<file path="src/rtl/seg_display_scanner.sv">
// seg_display_scanner: four-digit seven-segment scanner with blanking dead-time,
// frame-aligned write commit and leading-zero suppression.
module seg_display_scanner #(
    parameter int DIV       = 50000,
    parameter int BLANK_CYC = 1000
) (
    input  logic        clk,
    input  logic        rst,
    input  logic        wr_en,
    input  logic [15:0] wr_data,
    input  logic        lz_en,
    output logic        wr_ack,
    output logic        frame,
    output logic [3:0]  bcd,
    output logic [3:0]  an
);
    localparam int CW = $clog2(DIV);
    logic [CW-1:0] cnt;
    logic [1:0]    idx;
    logic [15:0]   disp, shadow;
    logic          pend, lz_q;
    logic          slot_end, boundary, blank, sup;
    assign slot_end = cnt == CW'(DIV - 1);
    assign boundary = slot_end && idx == 2'd3;
    always_ff @(posedge clk) begin
        if (rst) begin
            cnt    <= '0;
            idx    <= '0;
            disp   <= '0;
            shadow <= '0;
            pend   <= 1'b0;
            lz_q   <= 1'b0;
            wr_ack <= 1'b0;
            frame  <= 1'b0;
        end else begin
            cnt    <= slot_end ? '0 : cnt + 1'b1;
            idx    <= slot_end ? idx + 2'd1 : idx;
            wr_ack <= 1'b0;
            frame  <= 1'b0;
            if (boundary) begin
                lz_q  <= lz_en;
                frame <= 1'b1;
                // same-cycle write bypasses the shadow so it is never lost
                if (wr_en || pend) begin
                    disp   <= wr_en ? wr_data : shadow;
                    pend   <= 1'b0;
                    wr_ack <= 1'b1;
                end
            end else if (wr_en) begin
                shadow <= wr_data;
                pend   <= 1'b1;
            end
        end
    end
    // a digit is dark when it and every more-significant digit are zero
    assign sup   = lz_q && idx != 2'd0 && (disp >> {idx, 2'b00}) == 16'h0;
    assign blank = cnt < CW'(BLANK_CYC);
    assign an    = (blank || sup) ? 4'b1111 : ~(4'b0001 << idx);
    assign bcd   = disp[{idx, 2'b00} +: 4];
endmodule

</file>
<file path="config.mk">
export PLATFORM = asap7
export DESIGN_NAME = seg_display_scanner
export DESIGN_NICKNAME = d
export VERILOG_FILES = /design/src/rtl/seg_display_scanner.sv
export SDC_FILE = /design/constraint.sdc
export NUM_CORES = 1
export LEC_CHECK = 0
export BUFFER_PORTS_ARGS = -buffer_cell BUFx4_ASAP7_75t_R
export CAP_MARGIN = 10
export CORE_UTILIZATION = 35
export CORNER = BC
export CTS_CLUSTER_DIAMETER = 25
export CTS_CLUSTER_SIZE = 14
export DETAILED_ROUTE_END_ITERATION = 6
export GPL_ROUTABILITY_DRIVEN = 0
export PLACE_DENSITY = 0.63
export SLEW_MARGIN = 20
export SYNTH_ARGS = -nofsm -noshare
export SYNTH_HDL_FRONTEND = slang
export SYNTH_SLANG_ARGS = --single-unit
</file>
<file path="constraint.sdc">
# times in ps, capacitances in fF
create_clock -name clk -period 551 [get_ports clk]
set_input_delay 0 -clock clk [delete_from_list [all_inputs] [get_ports clk]]
set_output_delay 0 -clock clk [all_outputs]
set_load 1 [all_outputs]
</file>
# ---- Word level (Yosys, flattened, before mapping)
# Cells that the tools add are included.
dict set report classes {
  reduce_logical 12
  n_bitwise 2
  add_sub_neg 2
  eq_ne 3
  muxes 7
  order_cmp 1
  shifts 3
}
# operator n
set op_table {}
lappend op_table {{adder 16 x 1 -> 16 bit, second input constant} 1}
lappend op_table {{== test 16 bit, second input constant} 1}
lappend op_table {{logical NOT 16 bit} 1}
lappend op_table {{less-than comparator 16 x 10 -> 1 bit, second input constant} 1}
lappend op_table {{2-to-1 mux 16 bit} 1}
lappend op_table {{variable part select 16 x 5 -> 4 bit} 1}
lappend op_table {{>> shifter 16 x 4 -> 16 bit} 1}
lappend op_table {{2-to-1 mux 1 bit} 5}
lappend op_table {{2-to-1 mux 4 bit} 1}
lappend op_table {{inverter 4 bit} 1}
lappend op_table {{AND reduction 2 bit} 2}
lappend op_table {{nonzero test 2 bit} 2}
lappend op_table {{OR reduction 2 bit} 2}
lappend op_table {{left shift 1 x 2 -> 4 bit, first input constant} 1}
lappend op_table {{logical AND 1 bit} 3}
lappend op_table {{adder 2 x 1 -> 2 bit, second input constant} 1}
lappend op_table {{== test 2 bit, second input constant} 1}
lappend op_table {{logical OR 1 bit} 2}
lappend op_table {{!= test 2 x 1 -> 1 bit, second input constant} 1}
lappend op_table {{inverter 1 bit} 1}
dict set report word_totals {
  out_inout_bits 10
  ff_bits 54
  input_bits 20
}

# ---- Depth between registers and ports, before layout
# Gate-level depths: netlist of run 1.
dict set report logic_depth {
  depth_word 5
  depth_mapped 7
  ltp_nobuf 5
}

# ---- Worst setup path after synthesis of run 1
# No wires, ideal clock.
dict set report synth_path {
  kind {register to register}
  from {register cnt[0]}
  to {register shadow[10]}
  arrival_time_ps 222.5
  setup_slack_ps 318.4
  path_buffers 1
  setup_ps 10.1
  period_less_slack_ps 232.6
  stages_incl_launch_ff 7
  path_cell_list {DFFHQNx1 > OR4x1 > OR5x1 > OR3x2 > BUFx6f > OR2x2 > OA211x2}
}
dict set report synth_between {
  elab_chain_len 2
}
# element line
set synth_lines {}
lappend synth_lines {{from (decl)} 18} ;# logic [CW-1:0] cnt;
lappend synth_lines {{from (signal assigned)} 36} ;# cnt <= slot_end ? '0 : cnt + 1'b1;
lappend synth_lines {{== test 16 bit} 23} ;# assign slot_end = cnt == CW'(DIV - 1);
lappend synth_lines {{logical AND 1 bit} 24} ;# assign boundary = slot_end && idx == 2'd3;
lappend synth_lines {{to (signal assigned)} 50} ;# shadow <= wr_data;
lappend synth_lines {{to (decl)} 20} ;# logic [15:0] disp, shadow;
# Every way passes these cells.
# A chain may end at the register's enable or synchronous reset.

# ---- Final worst setup path of run 1
dict set report layout_path {
  from {register idx[0]}
  to {output port an[3]}
}
dict set report layout_between {
  elab_chain_len 5
  word_cells_on_any_way 9
  classes_between {shift: 2; mux: 1; bitwise: 1; reduce/logical: 5}
}
# element line
set layout_lines {}
lappend layout_lines {{from (decl)} 19} ;# logic [1:0] idx;
lappend layout_lines {{from (signal assigned)} 37} ;# idx <= slot_end ? idx + 2'd1 : idx;
lappend layout_lines {{>> shifter 16 x 4 -> 16 bit or nonzero test 2 bit (tied branches)} 56} ;# assign sup = lz_q && idx != 2'd0 && (disp >> {idx, 2'b00}) == 16'h0;
lappend layout_lines {{logical NOT 16 bit or logical AND 1 bit (tied branches)} 56}
lappend layout_lines {{logical AND 1 bit} 56}
lappend layout_lines {{logical OR 1 bit} 58} ;# assign an = (blank || sup) ? 4'b1111 : ~(4'b0001 << idx);
lappend layout_lines {{2-to-1 mux 4 bit *} 58}
lappend layout_lines {{to (decl)} 15} ;# output logic [3:0] an
# Every way passes the cells marked *; elsewhere a longest branch is shown, timed or not.

==> results of run 1 <==
## what timing repair did
| action | CTS | global route |
|---|---|---|
| endpoints found under the setup margin | 0 | 0 |
| hold buffers | 5 | 0 |
| gates resized for setup | 0 | 0 |
| endpoints found under the hold margin | 4 | 0 |
## flip-flops by register name (all words and copies together) (netlist names)
name,flops
frame,1
pend,1
idx,2
disp,16
lz_q,1
cnt,16
wr_ack,1
shadow,16
## layout make-up
cell class	instances	area, um2	share of cell area
multi-input cells	206	20.9	0.475
flip-flops and latches	54	15.7	0.357
repair buffers	34	3.32	0.0755
well taps	76	2.22	0.0503
inverters	29	1.27	0.0288
clock buffers	7	0.510	0.0116
clock inverters	1	0.0729	0.00166
## cell families after synthesis
family                    synth area share
AOI/OAI and AO/OA                    0.201
xor gates and xnor gates            0.0164
buffers and inverters               0.0640
DFF                                  0.402
and+or+nand+nor                      0.317
## power by group
part | switching [mW] | internal [mW]
combinational | 0.00918 | 0.0135
clock | 0.0464 | 0.0181
sequential | 0.00190 | 0.150
## cell usage in the layout (no fill, tap or decap), drive strengths merged, types with 5 or more instances in the layout
cell type and count:
AND2 28, AND3 15, AO21 18, AO211 5, BUF 41, DFFHQN 54, INV 30, NAND2 35
OA211 35, OR2 26, OR3 13, OR5 7
## routing by layer
| layer | track usage | wire (um) | vias up |
|---|---|---|---|
| M1 | - | - | 1093 |
| M2 | 0.139 | 334 | 1373 |
| M3 | 0.0897 | 286 | 97 |
| M4 | 0.0173 | 38 | 19 |
| M5 | 0.0163 | 15 | 0 |
| M6 | 0 | 0 | 0 |
| M7 | 0 | 0 | - |
## critical path, delay by kind of cell, from the launching register on
| family | cells | cell delay (ps) |
|---|---|---|
| DFF | 1 | 75 |
| buffers and inverters | 2 | 63 |
| AOI/OAI and AO/OA | 2 | 48 |
| and+or+nand+nor | 2 | 44 |
## how the worst max path moves through the flow
stage                 end  slack, ps   start  depth (start not counted)
2_1_floorplan  shadow[10]        318  cnt[0]                          6
3_3_place_gp     disp[14]        287  idx[0]                          3
3_5_place_dp     disp[10]        281  idx[0]                          4
4_1_cts             an[3]        274  idx[0]                          6
5_1_grt             an[3]        264  idx[0]                          6
6_report            an[3]        275  idx[0]                          6
## through the flow
step           hold WS [ps]  setup slack [ps]  cells  cell area (um2)  total power, mW
2_1_floorplan         -3.64               318    305             39.2            0.174
3_3_place_gp           15.6               287    394             43.1            0.180
3_5_place_dp           15.4               281    394             43.1            0.180
4_1_cts                1.29               274    407             44.0            0.241
5_1_grt                1.59               264    407             44.0            0.246
6_report               1.86               275    407             44.0            0.240
==> results by group, run 1 <==
Yosys
  • Number of register bits inferred by synthesis: between 50 and 60
  • Most frequent cells after synthesis: 54 x DFFHQNx1, 35 x NAND2x1, 35 x OA211x2
  • Top cell type by total area after synthesis: DFFHQNx1
  • Most used standard cell by instance count after synthesis: DFFHQNx1
  • Count of synthesis-stage warnings from yosys: 1
  • Proportion of synthesized chip area in sequential cells: 0.402
  • Distinct cells, synth: 24
  • Synthesized area per cell: 0.128 um2
  • Post-synthesis async set-or-reset flop share: 0
  • Net Count, Synth: 325
  • Top FF cell, synth: DFFHQNx1
  • Count of mapped cells out of synthesis: 305
  • Synth area leaders: DFFHQNx1 40%, OA211x2 10%, NAND2x1 7.8%, AND2x2 6.3%, OR2x2 5.8%
  • Mapped cell area: 39.2 um2
  • Share of the synthesized area in the top cell type: 0.402

Critical path
  • Signal arrival time at the worst endpoint: 276 ps
  • Crit path launch type: flop
  • Critical setup path kind: reg2out
  • Largest stage delay on the critical path: between 70 and 80 ps
  • Crit path max-delay cell type: DFFHQNx1
  • Critical register-to-register path startpoint: idx[0]
  • Crit path required time: 551 ps
  • Maximum fanout encountered on the critical timing path: 16
  • Critical path endpoint category: primary output
  • R2R depth: 4
  • Cell-by-cell listing of the critical path: INVx1 -> AO211x2 -> AND5x1 -> AO31x2 -> OR2x2 -> BUFx4
  • Worst R2R End: disp[10]
  • Setup slack of the worst register-to-register path: 278 ps

Placed design
  • Count of buffers from port buffering: 29
  • Half-perimeter wire length of the detailed placement result: 485 um

Layout
  • Share of cells above drive strength 1: 0.435
  • Syn-to-layout area delta: 12.5%
  • Layout Nets: 350
  • Number of diodes: 0
  • Final design utilization: 0.408
  • Filler cells: 565

GRT
  • Wire length of the first global-routing pass: 1140 um
  • Tot GR Track Use: 0.0531
  • Maximum number of pins on one net before global-route repair: between 40 and 50
  • Number of global-route vias before repair: 2513
  • Global-route congestion overflow total: 0

Floorplan
  • Core region area: 108 um2
  • Die height: approximately 13 um
  • I/O Pins: 30
  • Die width: 12.6 um
  • Rows: 38
  • Die outline area: 158 um2
  • Starting utilization of the core area: 0.362

Clock network
  • Worst-Skew Late Latency: 43 ps
  • TritonCTS sink count: 54
  • H-tree levels: 2
  • TritonCTS clock tree: done
  • Clock-pin transition on the worst setup and hold timing paths: approximately 34 ps
  • CTS Root Cell: BUFx2
  • Max Root-Sink Buffers: 2
  • Number of buffers created by CTS: 5
  • Buffers inserted during post-CTS setup optimization: 0

Detailed routing
  • Via count: 2582
  • Final WL: 676 um
  • Iteration-0 DRC count of the detailed router: 90
  • Residual DRC count: 0
  • Post-DR vias/cell: 6.34
  • Count of antenna-violating nets left after detailed routing: 0
  • Pre-antenna DRT Iters: 4
  • Wire per inst: 1.66 um

Timing
  • Min Tclk post-route: 276 ps
  • Actual slew at the worst max-slew pin: 187 ps
  • Final setup TNS: 0 ps
  • Final Max Tran Viols: 0
  • Final cycle utilization of the critical path: 0.500
  • Final setup vio count: 0
  • Maximum operating frequency: 3.63 GHz
  • RSZ-0062 raised after global routing: false
  • Count of endpoints failing hold in the final timing report: 0
  • Worst clock skew: 4.22 ps
  • Max-slew headroom: 0.415

Hold path
  • Worst min-delay path category: in2reg
  • Launch point of the worst hold path: rst
  • Number of stages on the worst hold path: 5
  • Hold Path Sink: wr_ack

Power
  • PwrDens: 5440 nW/um2
  • Static leakage: 29.2 nW
  • Worst-case vdd ir drop: 1.63 mV

Status
  • Status: finished, final reports clean

Run
  • Max capacitance violation total: 0
Power figures use the tool's default switching activity.
==> run 2: changes to the inputs <==
- ABC_AREA: default -> 1
- PLACE_DENSITY: 0.63 -> 0.64
- clock period: 551 -> 230 ps (I/O delays scaled with it)
==> run 2 against run 1 <==
  * The flow now finishes with violations (negative setup slack)
  * Final cell count up 28%
  * Critical endpoint is now an[2]
  * Power rose to 2.6 times the previous value
  * Routed wire length up 23%
  * Sequential power up 140%
  * Largest cell class unchanged
==> results by group, run 2 <==
Critical path
  • Crit path launch type: flop
  • Number of buffer and inverter stages on the critical path: 2 (unchanged)
  • Crit path max-delay cell type: DFFHQNx2
  • Maximum fanout encountered on the critical timing path: 8 (-8)
  • Cell-by-cell listing of the critical path: BUFx6f -> NAND2x2 -> NAND2x1 -> AO21x1 -> NOR3x1 -> AOI21x1 -> NAND2x1 -> BUFx4f
  • Critical path endpoint category: primary output
  • Crit path required time: 230 ps (-321 ps)
  • Cell family with most CP delay: flip-flops
  • Critical setup path kind: reg2out
  • Largest stage delay on the critical path: 62 ps (-13 ps)
  • Most frequent cell on the critical path: NAND2x1
  • Signal arrival time at the worst endpoint: 230 ps (-45 ps)

Power
  • Net switching power: 0.158 mW (+170%)
  • PwrDens: 11000 nW/um2 (+100%)
  • Part of the power in combinational logic: 0.127 (+0.032)
  • Clock network fraction of total power: 0.279 (+0.010)
  • Worst-case vdd ir drop: 2.96 mV (+81%)
  • Pwr Total: 0.615 mW (+160%)
  • Static leakage: 35.8 nW (+23%)
  • Cell internal pwr: 0.457 mW (+150%)
  • Register share of total power: 0.594 (-0.042)
  • Net switching fraction of the power: 0.256 (+0.0164)

Detailed routing
  • Post-DR vias/cell: 6.22 (-2.0%)
  • Highest metal layer with signal wires: M5
  • Amount of wire on M3 after detailed routing: 386 um (+35%)
  • M2 Wirelength: 370 um (+11%)
  • Count of antenna-violating nets left after detailed routing: 0 (unchanged)
  • Residual DRC count: 0 (unchanged)
  • Iteration-0 DRC count of the detailed router: 91 (+1.1%)
  • Via count: 3232 (+25%)
  • Pre-antenna DRT Iters: 3 (-1)
  • DR WL M4: 49 um (+29%)
  • Wire per inst: 1.60 um (-3.9%)
  • Final WL: 830 um (+23%)

Layout
  • Number of diodes: 0 (unchanged)
  • Fin cells: 520 (+28%)
  • Layout Nets: 454 (+30%)
  • Leading cell type in the layout, fill and taps excluded: DFFHQNx1
  • Commonest cells after routing, fill and taps aside: 52 x DFFHQNx1, 48 x NAND2x1, 42 x AOI21x1, 37 x NOR2x1, 35 x INVx1
  • Syn-to-layout area delta: 16.1%
  • Share of cells above drive strength 1: 0.286 (-0.149)
  • Largest registers in the final layout: cnt (16), disp (16), shadow (16)
  • Final design utilization: 0.412 (+0.00478)

Floorplan
  • Die outline area: 188 um2 (+19%)
  • I/O Pins: 30 (unchanged)
  • Die width: 13.7 um (+9.1%)
  • Rows: 43 (+13%)
  • Starting utilization of the core area: 0.355 (-0.00719)
  • Die height: 13.7 um (+9.1%)
  • Core region area: 135 um2 (+25%)

Placed design
  • Count of buffers from port buffering: 29 (unchanged)
  • Cell count after placement: 483 (+23%)
  • Half-perimeter wire length of the detailed placement result: 602 um (+24%)

GRT
  • Maximum number of pins on one net before global-route repair: 34 (-19%)
  • Number of global-route vias before repair: 3075 (+22%)
  • Tot GR Track Use: 0.0561 (+0.00295)
  • Global-route congestion overflow total: 0 (unchanged)
  • Wire length of the first global-routing pass: 1430 um (+26%)

Timing
  • Worst clock skew: 2.75 ps (-1.47 ps)
  • Count of endpoints failing hold in the final timing report: 0 (unchanged)
  • Min Tclk post-route: 230 ps
  • Actual slew at the worst max-slew pin: 93.7 ps (-93.4 ps)
  • Worst-case setup margin in the final layout: -0.386 ps (-276 ps)
  • Final setup vio count: 3 (+3)
  • Final Max Tran Viols: 0 (unchanged)
  • Max-slew headroom: 0.707 (+0.292)
  • Final cycle utilization of the critical path: 1.00
  • RSZ-0062 raised after global routing: true
  • Maximum operating frequency: 4.34 GHz

Yosys
  • Proportion of synthesized chip area in sequential cells: 0.327 (-0.0748)
  • Synthesized area per cell: 0.126 um2 (-1.6%)
  • Net Count, Synth: 401 (+23%)
  • Top cell type by total area after synthesis: DFFHQNx1
  • Distinct cells, synth: 28 (+17%)
  • Most frequent cells after synthesis: 57 x NAND2x1, 54 x DFFHQNx1, 42 x AOI21x1
  • Post-synthesis async set-or-reset flop share: 0 (unchanged)
  • Mapped cell area: 48.1 um2 (+23%)
  • Share of the synthesized area in the top cell type: 0.327 (-0.0748)
  • Top FF cell, synth: DFFHQNx1
  • Count of mapped cells out of synthesis: 381 (+25%)
  • Most used standard cell by instance count after synthesis: NAND2x1
  • Count of synthesis-stage warnings from yosys: 1 (unchanged)
  • Number of register bits inferred by synthesis: 54 (unchanged)
  • Synth area leaders: DFFHQNx1 33%, NAND2x1 10%, AOI21x1 10%, NAND3x1 7.0%, NOR2x1 6.7%

Clock network
  • TritonCTS sink count: 54 (unchanged)
  • Max Root-Sink Buffers: 2 (unchanged)
  • CTS Root Cell: BUFx4
  • H-tree levels: 2 (unchanged)
  • Worst-Skew Late Latency: 44 ps (about the same)
  • TritonCTS clock tree: done
  • Clock-pin transition on the worst setup and hold timing paths: 21 ps (-13 ps)
  • Number of buffers created by CTS: 5 (unchanged)

Hold path
  • Worst min-delay path category: in2reg

Run
  • Max capacitance violation total: 0 (unchanged)

Status
  • Status: complete, but fails checks
  • Violated checks: negative setup slack
==> run 2: cells by family after synthesis <==
| logic type | after synthesis | share of synthesized area |
|---|---|---|
| compound gates | 90 | 0.205 |
| xor+xnor | 2 | 0.00667 |
| buf+inv | 64 | 0.0885 |
| flops | 54 | 0.327 |
| simple gates | 171 | 0.373 |
==> run 2: what timing repair did <==
| action | in CTS | in global routing |
|---|---|---|
| resized for setup | 17 | 0 |
| gates cloned | 1 | 0 |
| setup buffers | 6 | 2 |
| hold endpoints to repair | 30 | 0 |
| pin swaps | 17 | 7 |
| hold buffers | 21 | 0 |
| endpoints found under the setup margin | 4 | 4 |
==> run 2: final timing paths <==
check / from / end / slack, ps / cells past startpoint
max: idx[0] / an[2] / -0.4 / 8
min: lz_en / lz_q / 2 / 5
max reg2reg: cnt[12] / shadow[4] / 21 / 9
min reg2reg: cnt[14] / cnt[14] / 39 / 1
==> run 2: power groups by stage <==
stage	Combinational [mW]	Sequential (mW)	Clock (mW)
after floorplan	0.0564	0.379	0
after global placement	0.0697	0.379	0
after detailed placement	0.0704	0.379	0
after CTS	0.0783	0.365	0.175
after global routing	0.0816	0.366	0.185
final	0.0780	0.365	0.172
==> run 2: area by class of cell <==
class | instances | area [um2]
fill | 662 | 79.6
inverter | 42 | 2.01
tap | 86 | 2.51
clock buffer | 7 | 0.656
multi-input combinational | 263 | 28.6
sequential | 54 | 15.8
timing repair inverter | 1 | 0.0583
timing repair buffer | 67 | 6.21
==> run 2: layer usage <==
layer | vias up | global-route usage
M7 | - | 0
M6 | 0 | 0
M5 | 0 | 0.0178
M4 | 18 | 0.0110
M3 | 112 | 0.104
M2 | 1758 | 0.141
M1 | 1344 | -
==> run 2: metrics by stage <==
stage	cell area [um2]	hold slack [ps]	worst slack, ps	setup TNS (ps)
4_1_cts	55.7	1.10	0.466	0
3_3_place_gp	52.2	25.7	31.9	0
6_report	55.9	1.70	-0.386	-0.728
3_5_place_dp	52.2	26.1	29.0	0
5_1_grt	55.9	1.22	-7.52	-29.0
2_1_floorplan	48.1	5.17	39.5	0
==> run 2: worst reg2reg max path: stages (launching register included) <==
cell and delay, ps:
DFFHQNx1 50, NAND2x1 23, NOR2x2 16, NAND2x1 16
NOR2x1 12, NAND3x1 12, BUFx6f 25, NAND2x1 24
AOI21x1 9, BUFx2 16
